### src/rtl/stream_arbiter_pkg.sv
// Shared constants for the stream arbiter / crossbar slice: parameter
// defaults and the per-sink arbiter state encoding.
package stream_arbiter_pkg;

  localparam int S_DATA_COUNT_DEF = 5;
  localparam int M_DATA_COUNT_DEF = 3;

  typedef enum logic {
    ARB_IDLE = 1'b0,
    ARB_BUSY = 1'b1
  } arb_state_e;

endpackage

### src/rtl/rr_arbiter.sv
// One sink's round-robin packet arbiter: picks a source while idle and holds
// the grant until that source's last beat is accepted.
module rr_arbiter
  import stream_arbiter_pkg::*;
#(
  parameter int S_DATA_COUNT = S_DATA_COUNT_DEF,
  parameter int T_ID___WIDTH = $clog2(S_DATA_COUNT)
) (
  input  logic                    clk,
  input  logic                    rst_n,
  input  logic [S_DATA_COUNT-1:0] req,
  input  logic [S_DATA_COUNT-1:0] s_valid,
  input  logic [S_DATA_COUNT-1:0] s_last,
  input  logic                    m_ready,
  output logic [S_DATA_COUNT-1:0] pick,
  output logic [S_DATA_COUNT-1:0] grant,
  output logic                    m_valid,
  output logic                    m_last,
  output logic [T_ID___WIDTH-1:0] m_id
);

  arb_state_e              state;
  logic [T_ID___WIDTH-1:0] rr_ptr;
  logic [T_ID___WIDTH-1:0] sel;
  logic                    found;
  logic                    done;

  // First requester at or after rr_ptr, scanning circularly.
  always_comb begin
    int idx;
    idx   = 0;
    found = 1'b0;
    sel   = '0;
    pick  = '0;
    for (int k = 0; k < S_DATA_COUNT; k++) begin
      idx = int'(rr_ptr) + k;
      if (idx >= S_DATA_COUNT) idx = idx - S_DATA_COUNT;
      if (!found && req[idx]) begin
        found = 1'b1;
        sel   = T_ID___WIDTH'(idx);
      end
    end
    if (state == ARB_IDLE && found) pick[sel] = 1'b1;
  end

  assign done    = (state == ARB_BUSY) && m_ready && |(grant & s_valid & s_last);
  assign m_valid = |(grant & s_valid);
  assign m_last  = |(grant & s_last);

  always_ff @(posedge clk or negedge rst_n) begin
    if (!rst_n) begin
      state  <= ARB_IDLE;
      grant  <= '0;
      m_id   <= '0;
      rr_ptr <= '0;
    end else begin
      case (state)
        ARB_IDLE: if (found) begin
          grant <= pick;
          m_id  <= sel;
          state <= ARB_BUSY;
        end
        ARB_BUSY: if (done) begin
          grant  <= '0;
          rr_ptr <= (int'(m_id) == S_DATA_COUNT - 1) ? '0 : m_id + 1'b1;
          state  <= ARB_IDLE;
        end
        default: state <= ARB_IDLE;
      endcase
    end
  end

endmodule

### src/rtl/stream_arbiter.sv
// Packet-level crossbar arbiter: S sources routed to M sinks by s_dest_i,
// one round-robin arbiter per sink, grant matrix drives the data path.
module stream_arbiter
  import stream_arbiter_pkg::*;
#(
  parameter int S_DATA_COUNT = S_DATA_COUNT_DEF,
  parameter int M_DATA_COUNT = M_DATA_COUNT_DEF,
  parameter int T_ID___WIDTH = $clog2(S_DATA_COUNT),
  parameter int T_DEST_WIDTH = $clog2(M_DATA_COUNT)
) (
  input  logic                                 clk,
  input  logic                                 rst_n,
  input  logic [S_DATA_COUNT-1:0]              s_valid_i,
  input  logic [S_DATA_COUNT-1:0]              s_last_i,
  input  logic [T_DEST_WIDTH*S_DATA_COUNT-1:0] s_dest_i,
  output logic [S_DATA_COUNT-1:0]              s_ready_o,
  input  logic [M_DATA_COUNT-1:0]              m_ready_i,
  output logic [M_DATA_COUNT-1:0]              m_valid_o,
  output logic [M_DATA_COUNT-1:0]              m_last_o,
  output logic [T_ID___WIDTH*M_DATA_COUNT-1:0] m_id_o,
  output logic [S_DATA_COUNT*M_DATA_COUNT-1:0] grant_o
);

  logic [S_DATA_COUNT-1:0] busy_src;

  always_comb begin
    busy_src  = '0;
    s_ready_o = '0;
    for (int i = 0; i < M_DATA_COUNT; i++) begin
      busy_src  = busy_src | grant_o[i*S_DATA_COUNT +: S_DATA_COUNT];
      s_ready_o = s_ready_o |
                  (grant_o[i*S_DATA_COUNT +: S_DATA_COUNT] & {S_DATA_COUNT{m_ready_i[i]}});
    end
  end

  for (genvar i = 0; i < M_DATA_COUNT; i++) begin : g_sink
    logic [S_DATA_COUNT-1:0] req;
    logic [S_DATA_COUNT-1:0] claimed;
    logic [S_DATA_COUNT-1:0] pick;

    always_comb begin
      req = '0;
      for (int j = 0; j < S_DATA_COUNT; j++)
        req[j] = s_valid_i[j] && (s_dest_i[j*T_DEST_WIDTH +: T_DEST_WIDTH] == T_DEST_WIDTH'(i));
    end

    // Sources picked this cycle by lower-index sinks are off limits here.
    if (i == 0) begin : g_first
      assign claimed = '0;
    end else begin : g_next
      assign claimed = g_sink[i-1].claimed | g_sink[i-1].pick;
    end

    rr_arbiter #(
      .S_DATA_COUNT(S_DATA_COUNT),
      .T_ID___WIDTH(T_ID___WIDTH)
    ) u_arb (
      .clk    (clk),
      .rst_n  (rst_n),
      .req    (req & ~busy_src & ~claimed),
      .s_valid(s_valid_i),
      .s_last (s_last_i),
      .m_ready(m_ready_i[i]),
      .pick   (pick),
      .grant  (grant_o[i*S_DATA_COUNT +: S_DATA_COUNT]),
      .m_valid(m_valid_o[i]),
      .m_last (m_last_o[i]),
      .m_id   (m_id_o[i*T_ID___WIDTH +: T_ID___WIDTH])
    );
  end

endmodule

### config.mk
export PLATFORM = ihp-sg13g2
export DESIGN_NAME = stream_arbiter
export DESIGN_NICKNAME = d
export VERILOG_FILES = /design/src/rtl/stream_arbiter_pkg.sv /design/src/rtl/rr_arbiter.sv /design/src/rtl/stream_arbiter.sv
export SDC_FILE = /design/constraint.sdc
export NUM_CORES = 1
export LEC_CHECK = 0
export BUFFER_PORTS_ARGS = -buffer_cell sg13g2_buf_2
export CORE_MARGIN = 30
export CORE_UTILIZATION = 50
export DETAILED_ROUTE_END_ITERATION = 6
export PLACE_DENSITY = 0.78
export SYNTH_ARGS = -nofsm -noshare
export SYNTH_HDL_FRONTEND = slang
export SYNTH_HIERARCHICAL = 1
export SYNTH_SLANG_ARGS = --single-unit
export TNS_END_PERCENT = 10
### constraint.sdc
create_clock -name clk -period 6.8 [get_ports clk]
set_input_delay 1.02 -clock clk [delete_from_list [all_inputs] [get_ports clk]]
set_output_delay 1.02 -clock clk [all_outputs]
set_load 0.005 [all_outputs]
==> reports/summary.md, run 1 <==
The run finished with clean final reports. The number of global-route vias before repair is 5,188. The number of cells on the worst reg-to-reg path is 32. Once placement finished, the instance area stood at 8370 um2. In this design, the stage delay of the slowest critical-path cell is 0.48 ns.

The tools report the hold path startpoint as g_sink[2].u_arb/state. The post-layout utilization of the core is 54.6%, and the detailed-route wire length per cell is 28.5 um. The hold path depth came out at 2.

The tightest slew margin relative to the limit is 78.5%. Total power for the finished layout comes to 1.54 mW. For this run, the total global-route usage over all layers was measured as 8.13%. Max-cap violations in this run came to 0. The total clock buffers created by CTS was 9. The arrival time at the worst endpoint was 6.52 ns. The tools report the number of antenna cells inserted as 0.

The power per unit of standard cell area was 180 nW/um2; the hold buffer count at CTS was 0. Among cell families on the critical path, the largest total delay comes from simple AND/OR/NAND/NOR gates. Critical path class: input pin to flop. After synthesis, the mean cell area works out to 12.3 um2. Post-CTS setup-driven buffer insertion count: 0.

The data required time at the worst endpoint was 6.89 ns; the number of antenna violations at the first check in global routing was 0. The count of nets left with antenna violations once routing finished came out at 0. The worst setup path is captured at a flop. Clock-pin slew was measured on the worst setup and hold paths at 0.04 ns. The ratio of routed vias to standard cells came out at 7.32. In this run the worst setup path begins at s_valid_i[1]. The number of input and output port buffers inserted is 59.

The x dimension of the die is 186 um, and the final setup violation count is 0. Once the floorplan was initialized, standard cells occupied 50.5% of the core. The remaining routing DRC violations is 0, and the routability congestion estimate from global placement is 0.594. The cell count after synthesis came out at 641.

The cell type of the slowest stage on the worst timing path is sg13g2_nor4_1. In this run the worst hold path is classified as flop to flop. STA classifies the critical path startpoint as an input pin.

The run gives 8530 um2 as the post-route cell area. The run gives 0 as the max-slew violation count. The logs give 495 for the violation count after the first detailed-routing iteration and 6 for the total number of yosys warnings.

In this run the count of I/O pins placed on the die edge is 60. The area of the mapped netlist came out at 7890 um2. Setup repair after global routing left no endpoint under its margin.

Summed over all layers, the routed wires come to 21,100 um. The worst-case clock buffer depth is 2, and the aggregate negative setup slack is 0 ns. The first TritonRoute pass finished after 5 iterations.

Counting tap cells, the placed design contains a total of 727 instances. The run gives 0 as the number of max-fanout violations in the final report. For this run the aggregate overflow at the end of global routing stands at 0.

The leakage component of the power was 472 nW; the final clock skew was 0.00346 ns. In the final layout, flip-flops and latches occupy 1760 um2. The clock insertion delay at the later pin of the skew report is 0.22 ns, and the number of gates given a new drive strength after cts is 0. In this run the number of cells on the critical path is 33.

The floorplan has 33 rows. Across all layers, the routed design uses 5,414 vias. Largest fanout of any net on the critical path: 7. Across the VDD grid, the largest voltage drop is 0.00253 V.

The logs give 0.156 GHz for the maximum clock frequency and 3 for the H-tree depth. The startpoint identified for the worst register-to-register timing path is g_sink[0].u_arb/grant[1]. Fraction of layout cells with a size suffix above 1: 12.4%. Counting the fill cells in the layout gives 951.

TritonCTS built the clock tree. The wire-length estimate of the detail-placed layout is 17,000 um. Area used by multi-input combinational logic: 5420 um2. In the finished design, the share of the clock period the worst path needs comes to 94.6%. Excluding fillers, the count of instances in the completed layout stands at 740.

Entering global routing, the biggest net connects 9 pins. Compared with the post-synthesis result, the final layout area differs by 8.19%. The post-layout minimum cycle time came out at 6.43 ns. The die covers 34,500 um2.

For the pin with the worst max-slew slack, the measured transition is 0.539 ns. The die height was 186 um; the clock sink count was 36. The tools report the synthesized net count as 666. The number of buffers and inverters on the critical path is 4.

Clock tree synthesis selected as its root buffer the cell sg13g2_buf_4. The first global-routing pass estimated 33,000 um of wire. The core region is 15,600 um2. The tools report the tapcell count as 0.

The logs give 0 for the final number of hold-violating endpoints and 763 for the net count of the finished layout.
[layout make-up]
class,count,share of cell area (%)
Clock buffer,9,1.53
Clock inverter,4,0.255
Timing Repair Buffer,126,12.0
Sequential cell,36,20.7
Multi-Input combinational cell,533,63.5
Inverter,32,2.10
[worst paths after layout]
check / to / slack (ns)
max: g_sink[2].u_arb/grant[1] / 0.37
min: g_sink[2].u_arb/state / 0.32
max reg2reg: g_sink[2].u_arb/grant[1] / 0.99
min reg2reg: g_sink[2].u_arb/state / 0.32
max in group asynchronous: g_sink[0].u_arb/grant[0] / 4.94
min in group asynchronous: g_sink[1].u_arb/m_id[1] / 1.00
[placed cells by master, fill, tap and decap left out, types with 2 or more instances in the layout]
cell type	instances
sg13g2_a21oi_1	44
sg13g2_buf_4	9
sg13g2_and3_1	3
sg13g2_nor4_1	19
sg13g2_inv_1	35
sg13g2_nand2b_1	33
sg13g2_dfrbpq_1	36
sg13g2_nand4_1	10
sg13g2_nand2_2	2
sg13g2_a22oi_1	36
sg13g2_nand2b_2	2
sg13g2_nor2_1	55
sg13g2_nand3b_1	25
sg13g2_a221oi_1	20
sg13g2_xor2_1	3
sg13g2_nor2b_2	4
sg13g2_buf_2	59
sg13g2_nand3_1	47
sg13g2_a21oi_2	8
sg13g2_nor3_1	11
sg13g2_nor4_2	2
sg13g2_or2_1	17
sg13g2_nor2b_1	16
sg13g2_or4_1	2
sg13g2_or3_1	8
sg13g2_o21ai_1	49
sg13g2_nand2_1	53
sg13g2_and2_1	19
sg13g2_and4_1	6
sg13g2_mux2_1	16
sg13g2_a21o_1	17
sg13g2_buf_1	67
[through the flow]
step / setup slack (ns) / hold slack [ns]
2_1_floorplan: 1.24 / 0.276
3_3_place_gp: 0.425 / 0.309
3_5_place_dp: 0.333 / 0.317
4_1_cts: 0.539 / 0.329
5_1_grt: 0.0222 / 0.357
6_report: 0.369 / 0.319
[worst reg2reg max path: cells and delay by family, from the launching register on]
| family | cells | stage delay, ns |
|---|---|---|
| AND/OR/NAND/NOR | 17 | 3.03 |
| AO/OA/AOI/OAI | 10 | 1.58 |
| buffers and inverters | 3 | 0.46 |
| multiplexers | 2 | 0.34 |
| flip-flops | 1 | 0.25 |
[metal layers]
layer	vias to the layer above	routed length [um]	GRT usage [%]
Metal3	307	9620	13.0
Metal4	12	1660	0.571
Metal2	2544	9740	19.8
Metal5	-	57	0
Metal1	2551	-	-
[state kept, by name (all words and copies together), names as in the netlist]
signal,flops
g_sink.u_arb/m_id,9
g_sink.u_arb/grant,15
g_sink.u_arb/state,3
g_sink.u_arb/rr_ptr,9
[power by group]
part | switching (mW) | internal [mW]
combinational | 0.561 | 0.387
sequential | 0.0876 | 0.400
clock | 0.0488 | 0.0502
total | 0.697 | 0.837
(Power assumes the default switching activity.)
==> inputs of run 2 (changes only) <==
Settings changed: GPL_TIMING_DRIVEN from default to 0, SETUP_SLACK_MARGIN from default to 0.2.
==> run 2 against run 1 <==
  * Utilization is 4.2 points higher
  * Cell count is 5.1% higher
  * Register-to-register slack better by 0.04 ns
  * Maximum frequency is 2.0% higher
  * Count of clock-buffer cells in the layout stayed put
  * Largest cell class unchanged
  * Combinational power is 17% higher
  * Wire length is 7.3% higher
  * Sequential power is 3% lower
  * Largest power group unchanged
  * Critical path depth is 6 higher
  * Design area is 7.7% higher
  * Global-route usage is 0.47 points higher
==> reports/summary.md, run 2 (synthesis results as in run 1) <==
Tightest slew margin relative to the limit: 84.3% (+5.8 points). Fraction of layout cells with a size suffix above 1: 18.4% (+5.9 points). The actual transition at the worst max-transition pin works out to 0.394 ns (-0.145 ns).

The most frequent cell on the critical path is sg13g2_buf_2. The remaining routing DRC violations is 0 (unchanged). The leakage component of the power came out at 452 nW (-4.2%).

The number of input and output port buffers inserted was 59 (unchanged); the worst-case clock buffer depth was 2 (unchanged). The logs give 1.69 mW (+10%) for the total power of the final layout and 801 (+5.0%) for the net count of the finished layout. Critical path class: input pin to flop. The final number of hold-violating endpoints was 0 (unchanged); the largest fanout of any net on the critical path was 8 (+1). The data required time at the worst endpoint is 6.90 ns (about the same), and the H-tree depth is 3 (unchanged). The final-layout fill cell count was 883 (-7.2%); the max-slew violation count was 0 (unchanged). The cell type of the slowest stage on the worst timing path is sg13g2_nor4_2. The maximum VDD drop is 0.00476 V (+88%), and the period utilization is 92.7% (-1.9 points). The first-pass detailed-route iteration total is 4 (-1), and the final clock skew is 0.00454 ns (+0.00107 ns). The cell count after placement is 747 (+2.8%).

The path category of the worst min-delay check is flop to flop. TritonCTS built the clock tree. The top-level port count is 60 (unchanged), and the number of cells in the finished layout apart from fillers is 778 (+5.1%). The full die area is 34,500 um2 (unchanged). For the count of antenna-violating nets left after detailed routing, the log shows 0 (unchanged). The total vias in the final route was 5,641 (+4.2%); the total routed wirelength was 22,600 um (+7.3%). The area used by multi-input combinational logic was 5530 um2 (+2.0%); the number of flip-flops in the largest register was 15 (unchanged). The run gives 0 (unchanged) as the number of antenna violations at the first check in global routing. The library cell used most frequently in the layout, excluding fill and tap cells, is sg13g2_buf_2. The tools report the routability congestion estimate from global placement as 0.591 (-0.56%). Setup repair after global routing left no endpoint under its margin. The flow ran to the end, and the final reports show no timing, DRC or antenna violations.

The first-pass GRT wire length is 35,000 um (+6.1%). The aggregate negative setup slack was 0 ns (unchanged); the layout overhead on the synthesized area was 16.5%. The violation count after the first detailed-routing iteration came out at 600 (+21%). The number of global-route vias before repair is 5,255 (+1.3%), and the clock insertion delay at the later pin of the skew report is 0.23 ns (about the same). The clock sink count is 36 (unchanged), and the HPWL reported at the end of detailed placement is 18,000 um (+6.1%). Counting flops per register, the top entry is g_sink.u_arb/grant. The maximum number of pins on one net before global-route repair was 9 (unchanged); the maximum clock frequency was 0.159 GHz (+2.0%). The power per unit of standard cell area came out at 184 nW/um2 (+2.1%). The run gives 50.5% (unchanged) as the initial core utilization. Arrival time at the worst endpoint: 6.40 ns (-0.12 ns). The largest registers in the layout are g_sink.u_arb/grant: 15 flops, g_sink.u_arb/m_id: 9 flops, g_sink.u_arb/rr_ptr: 9 flops. The maximum single-stage delay on the critical path was 0.25 ns (-0.23 ns); the total clock buffers created by CTS was 9 (unchanged). The post-layout minimum cycle time came out at 6.30 ns (-0.129 ns).

The tools report the number of max-fanout violations in the final report as 0 (unchanged). The worst setup path is captured at a flop. STA classifies the critical path startpoint as an input pin.

The clock-pin slew on the worst setup and hold paths works out to 0.04 ns (about the same). Total grt overflow: 0 (unchanged). The global router's overall resource usage is 8.61% (+0.47 points), and the number of cell rows is 33 (unchanged).

The run gives 15,600 um2 (unchanged) as the area of the core. CTS placed an instance of sg13g2_buf_4 at the clock tree root. The top cell types in the final layout, fill and taps aside, are sg13g2_buf_2, sg13g2_buf_1, sg13g2_nor2_1.

The x dimension of the die was 186 um (unchanged); the final setup violation count was 0 (unchanged). The detailed-route wire length per cell was 29.1 um (+2.1%); the tapcell count was 0 (unchanged). The die height came out at 186 um (unchanged). For the max capacitance violation total, the log shows 0 (unchanged). The ratio of routed vias to standard cells was 7.25 (-0.90%). For the area used by sequential logic in the layout, the log shows 1760 um2 (unchanged). The run gives 0 (unchanged) as the number of antenna cells inserted.
-- run 2: cell types whose count changed in the layout (fill, tap and decap cells not counted), moves of 3 or more --
cell	previous run	this run
sg13g2_buf_4	9	13
sg13g2_buf_1	67	64
sg13g2_nor4_1	19	9
sg13g2_nor4_2	2	12
sg13g2_buf_8	0	7
sg13g2_buf_2	59	87
-- run 2: final timing paths --
kind | slack [ns] | from | cells past startpoint | endpoint
max | 0.50 | s_valid_i[2] | 39 | g_sink[2].u_arb/grant[0]
min | 0.30 | g_sink[2].u_arb/state | 2 | g_sink[2].u_arb/state
max reg2reg | 1.03 | g_sink[2].u_arb/grant[3] | 39 | g_sink[2].u_arb/grant[0]
min reg2reg | 0.30 | g_sink[2].u_arb/state | 2 | g_sink[2].u_arb/state
max in group asynchronous | 5.01 | rst_n | 4 | g_sink[2].u_arb/grant[4]
min in group asynchronous | 1.25 | rst_n | 2 | g_sink[1].u_arb/rr_ptr[2]
-- run 2: per-stage QoR --
| step | cell area [um2] | util, % | setup slack, ns | hold WS [ns] |
|---|---|---|---|---|
| floorplan | 7890 | - | 1.24 | 0.276 |
| global placement | 8420 | 53.9 | -0.625 | 0.298 |
| detailed placement | 8770 | 56.1 | -0.613 | 0.294 |
| CTS | 9020 | 57.7 | 0.200 | 0.306 |
| global route | 9190 | 58.8 | 0.191 | 0.326 |
| finish | 9190 | 58.8 | 0.498 | 0.305 |
-- run 2: timing repair --
action | in CTS | in global routing
hold buffers | 0 | 0
setup buffers | 6 | 12
pin swaps | 2 | 6
endpoints found under the setup margin | 9 | 9
hold endpoints to repair | 0 | 0
gates resized for setup | 5 | 11
-- run 2: where the power goes --
part	internal (mW)	switching, mW
Combinational	0.494	0.617
Clock	0.0503	0.0542
Sequential	0.399	0.0726
-- run 2: worst max-delay path: cells and delay by family --
family                 cells  cell delay [ns]
buffers and inverters      9             1.25
multiplexers               3             0.49
AO/OA/AOI/OAI             10             1.18
AND/OR/NAND/NOR           17             2.45
-- run 2: routing by layer --
metal / GRT usage [%] / up-vias / wire length [um]
Metal1: - / 2622 / -
Metal2: 22.6 / 2598 / 11000
Metal3: 12.5 / 417 / 9390
Metal4: 0.493 / 4 / 2180
Metal5: 0 / - / 13
-- run 2: cell type report --
type,instances,area share [%]
clock buffer,9,1.42
inverter,32,1.95
multi-input combinational,533,60.1
clock inverter,4,0.237
timing repair buffer,124,11.2
sequential,36,19.2
buffer,40,5.86
==> inputs of run 3 (changes only) <==
Settings changed: CTS_BUF_LIST from default to sg13g2_buf_4.
Clock period 6.8 ns to 7.1 ns, I/O delays scaled along.
==> run 3 against run 2 <==
  * Total power shrank 5.0%
  * Via count up 0.16%
  * Hold slack better by 0.0013 ns
  * Non-clock buffer count down 4
  * First-iteration DRC count down 0.33%
  * Global-route usage is the same
  * Clock power decreased by 5%
  * Register-to-register slack improved by 0.08 ns
  * Combinational power down 5%
  * Critical endpoint unchanged
  * Largest power group unchanged
==> reports/summary.md, run 3 (synthesis results as in run 1) <==
The run finished with clean final reports. The aggregate negative setup slack came out at 0 ns (unchanged). The total vias in the final route is 5,650 (+0.16%). The final clock skew was 0.00520 ns (+0.000660 ns). The power per unit of standard cell area came out at 175 nW/um2 (-4.6%). The final number of hold-violating endpoints came out at 0 (unchanged). The post-layout minimum cycle time is 6.56 ns. The die height is 186 um (unchanged). The tools report the number of max-fanout violations in the final report as 0 (unchanged). The endpoint identified for the worst register-to-register timing path is g_sink[2].u_arb/grant[0].

Critical path class: input pin to flop. The post-layout utilization of the core was 58.5% (-0.27 points); the number of cell rows was 33 (unchanged). Leakage component of the power: 454 nW (+0.31%).

The logs give 15,600 um2 (unchanged) for the area of the core and 0.23 ns (about the same) for the clock insertion delay at the later pin of the skew report. The period utilization works out to 92.3%. The sort of element at the end of the critical path is a flop. The total routed wirelength came out at 22,600 um (about the same).

In this run the critical register-to-register path is launched from g_sink[2].u_arb/grant[3]. Actual transition at the worst max-transition pin: 0.384 ns (-0.00962 ns). The tools report the final setup violation count as 0 (unchanged). The ratio of routed vias to standard cells came out at 7.30 (+0.68%). For the remaining routing DRC violations, the log shows 0 (unchanged). Detailed-route wire length per cell: 29.2 um (+0.47%). The run gives 0 (unchanged) as the total grt overflow. The logs give 6.66 ns (+0.26 ns) for the arrival time at the worst endpoint and 887 (+0.45%) for the final-layout fill cell count. The HPWL reported at the end of detailed placement was 18,000 um (unchanged). H-tree depth: 3 (unchanged). The top cell types in the final layout, fill and taps aside, are sg13g2_buf_2, sg13g2_buf_1, sg13g2_nor2_1. The run gives 35,000 um (about the same) as the first-pass GRT wire length. The initial core utilization came out at 50.5% (unchanged). The tools report the data required time at the worst endpoint as 7.20 ns (+0.30 ns). The cell type of the slowest stage on the worst timing path was sg13g2_a221oi_1. The run gives 0.591 (unchanged) as the routability congestion estimate from global placement. Among cell families on the critical path, the largest total delay comes from compound AO/OA/AOI/OAI gates. The hold slack is 0.306 ns (+0.00125 ns), and the number of antenna cells inserted is 0 (unchanged). Leaving out fill and tap cells, the most frequent cell in the layout is sg13g2_buf_2. For the maximum VDD drop, the log shows 0.00454 V (-4.6%). The area growth from synthesis to layout is 16.0%. The global router's overall resource usage is 8.61% (unchanged). The maximum number of pins on one net before global-route repair came out at 9 (unchanged). The number of global-route vias before repair was 5,248 (-0.13%).

The critical path endpoint is g_sink[2].u_arb/grant[0]. Count of buffering cells on the critical path with inverters included: 9 (unchanged). The full die area is 34,500 um2 (unchanged), and the net count of the finished layout is 797 (-0.50%). The run gives 36 (unchanged) as the clock sink count.

The setup slack on the worst flop-to-flop path is 1.11 ns (+0.08 ns), and the total clock buffers created by CTS is 9 (unchanged). The tools report the origin of the worst setup path as s_valid_i[2]. The number of cells in the finished layout apart from fillers came out at 774 (-0.51%).

Count of antenna-violating nets left after detailed routing: 0 (unchanged). Tapcell count: 0 (unchanged). Maximum single-stage delay on the critical path: 0.35 ns (+0.10 ns). The max-slew violation count was 0 (unchanged); the violation count after the first detailed-routing iteration was 598 (-0.33%). The tools report the cell chosen for the clock root as sg13g2_buf_4. TritonCTS built the clock tree. The path category of the worst min-delay check is flop to flop. The tightest slew margin relative to the limit is 84.7% (+0.38 points). The tools report the hold buffer count at CTS as 0 (unchanged).

Counting stages on the worst path, the most repeated cell is sg13g2_a221oi_1. The fraction of layout cells with a size suffix above 1 was 17.6% (-0.81 points). STA classifies the critical path startpoint as an input pin.

Number of flip-flops in the largest register: 15 (unchanged). The top-level port count was 60 (unchanged). The logs give 0.153 GHz for the maximum clock frequency and 747 (unchanged) for the cell count after placement. Setup repair after global routing left no endpoint under its margin. Depth of the worst register-to-register path: 39 (unchanged). X dimension of the die: 186 um (unchanged). For the max capacitance violation total, the log shows 0 (unchanged).

The number of input and output port buffers inserted was 59 (unchanged). The depth of the critical timing path with buffers and inverters included works out to 37 (-5.1%). The clock-pin slew on the worst setup and hold paths was 0.04 ns (about the same); the first-pass detailed-route iteration total was 5 (+1). The register bank with the most flops is g_sink.u_arb/grant. The number of antenna violations at the first check in global routing was 0 (unchanged). Worst-case clock buffer depth: 2 (unchanged).

The largest registers in the layout are g_sink.u_arb/grant: 15 flops, g_sink.u_arb/m_id: 9 flops, g_sink.u_arb/rr_ptr: 9 flops. The largest fanout of any net on the critical path was 8 (unchanged).
[run 3: metal layers]
layer   up-vias  global-route usage (%)  routed length [um]
Metal1     2612                       -                   -
Metal2     2596                    22.6               10800
Metal5        -                       0                  11
Metal3      438                    12.5                9370
Metal4        4                   0.493                2420
[run 3: how the worst min path moves through the flow]
stage,from,endpoint,slack (ns),depth (start not counted)
3_5_place_dp,g_sink[2].u_arb/state,g_sink[2].u_arb/state,0.29,2
4_1_cts,g_sink[2].u_arb/state,g_sink[2].u_arb/state,0.31,2
6_report,g_sink[2].u_arb/state,g_sink[2].u_arb/state,0.31,2
2_1_floorplan,g_sink[2].u_arb/state,g_sink[2].u_arb/state,0.28,2
5_1_grt,g_sink[2].u_arb/state,g_sink[2].u_arb/state,0.33,2
3_3_place_gp,g_sink[2].u_arb/state,g_sink[2].u_arb/state,0.30,2
[run 3: repair_timing]
action                     CTS  global route
setup buffers                6             8
gates resized for setup      4             7
pin swaps                    2             4
setup endpoints to repair    9             9
[run 3: per-stage QoR]
step	setup WS, ns	total power [mW]	instance area (um2)
after global routing	0.220	1.71	9150
after floorplan	1.50	1.13	7890
after CTS	0.353	1.56	9010
after global placement	-0.370	1.37	8420
after detailed placement	-0.358	1.44	8770
final	0.545	1.60	9150
[run 3: tightest hold or removal path, delay by kind of cell (launching register included)]
family | cells | cell delay [ns]
DFF | 1 | 0.19
and+or+nand+nor | 2 | 0.08
[run 3: final cells by class]
class / count / area (um2) / share of cell area [%]
Clock inverter: 4 / 21.8 / 0.238
Sequential cell: 36 / 1760 / 19.3
Inverter: 32 / 180 / 1.96
Clock buffer: 9 / 131 / 1.43
Multi-Input combinational cell: 533 / 5530 / 60.4
Buffer: 40 / 539 / 5.89
Timing Repair Buffer: 120 / 987 / 10.8
[run 3: power by group]
part / switching, mW / total, mW / internal [mW]
clock network: 0.0518 / 0.100 / 0.0482
registers: 0.0695 / 0.452 / 0.383
logic: 0.588 / 1.05 / 0.463
total: 0.709 / 1.60 / 0.894
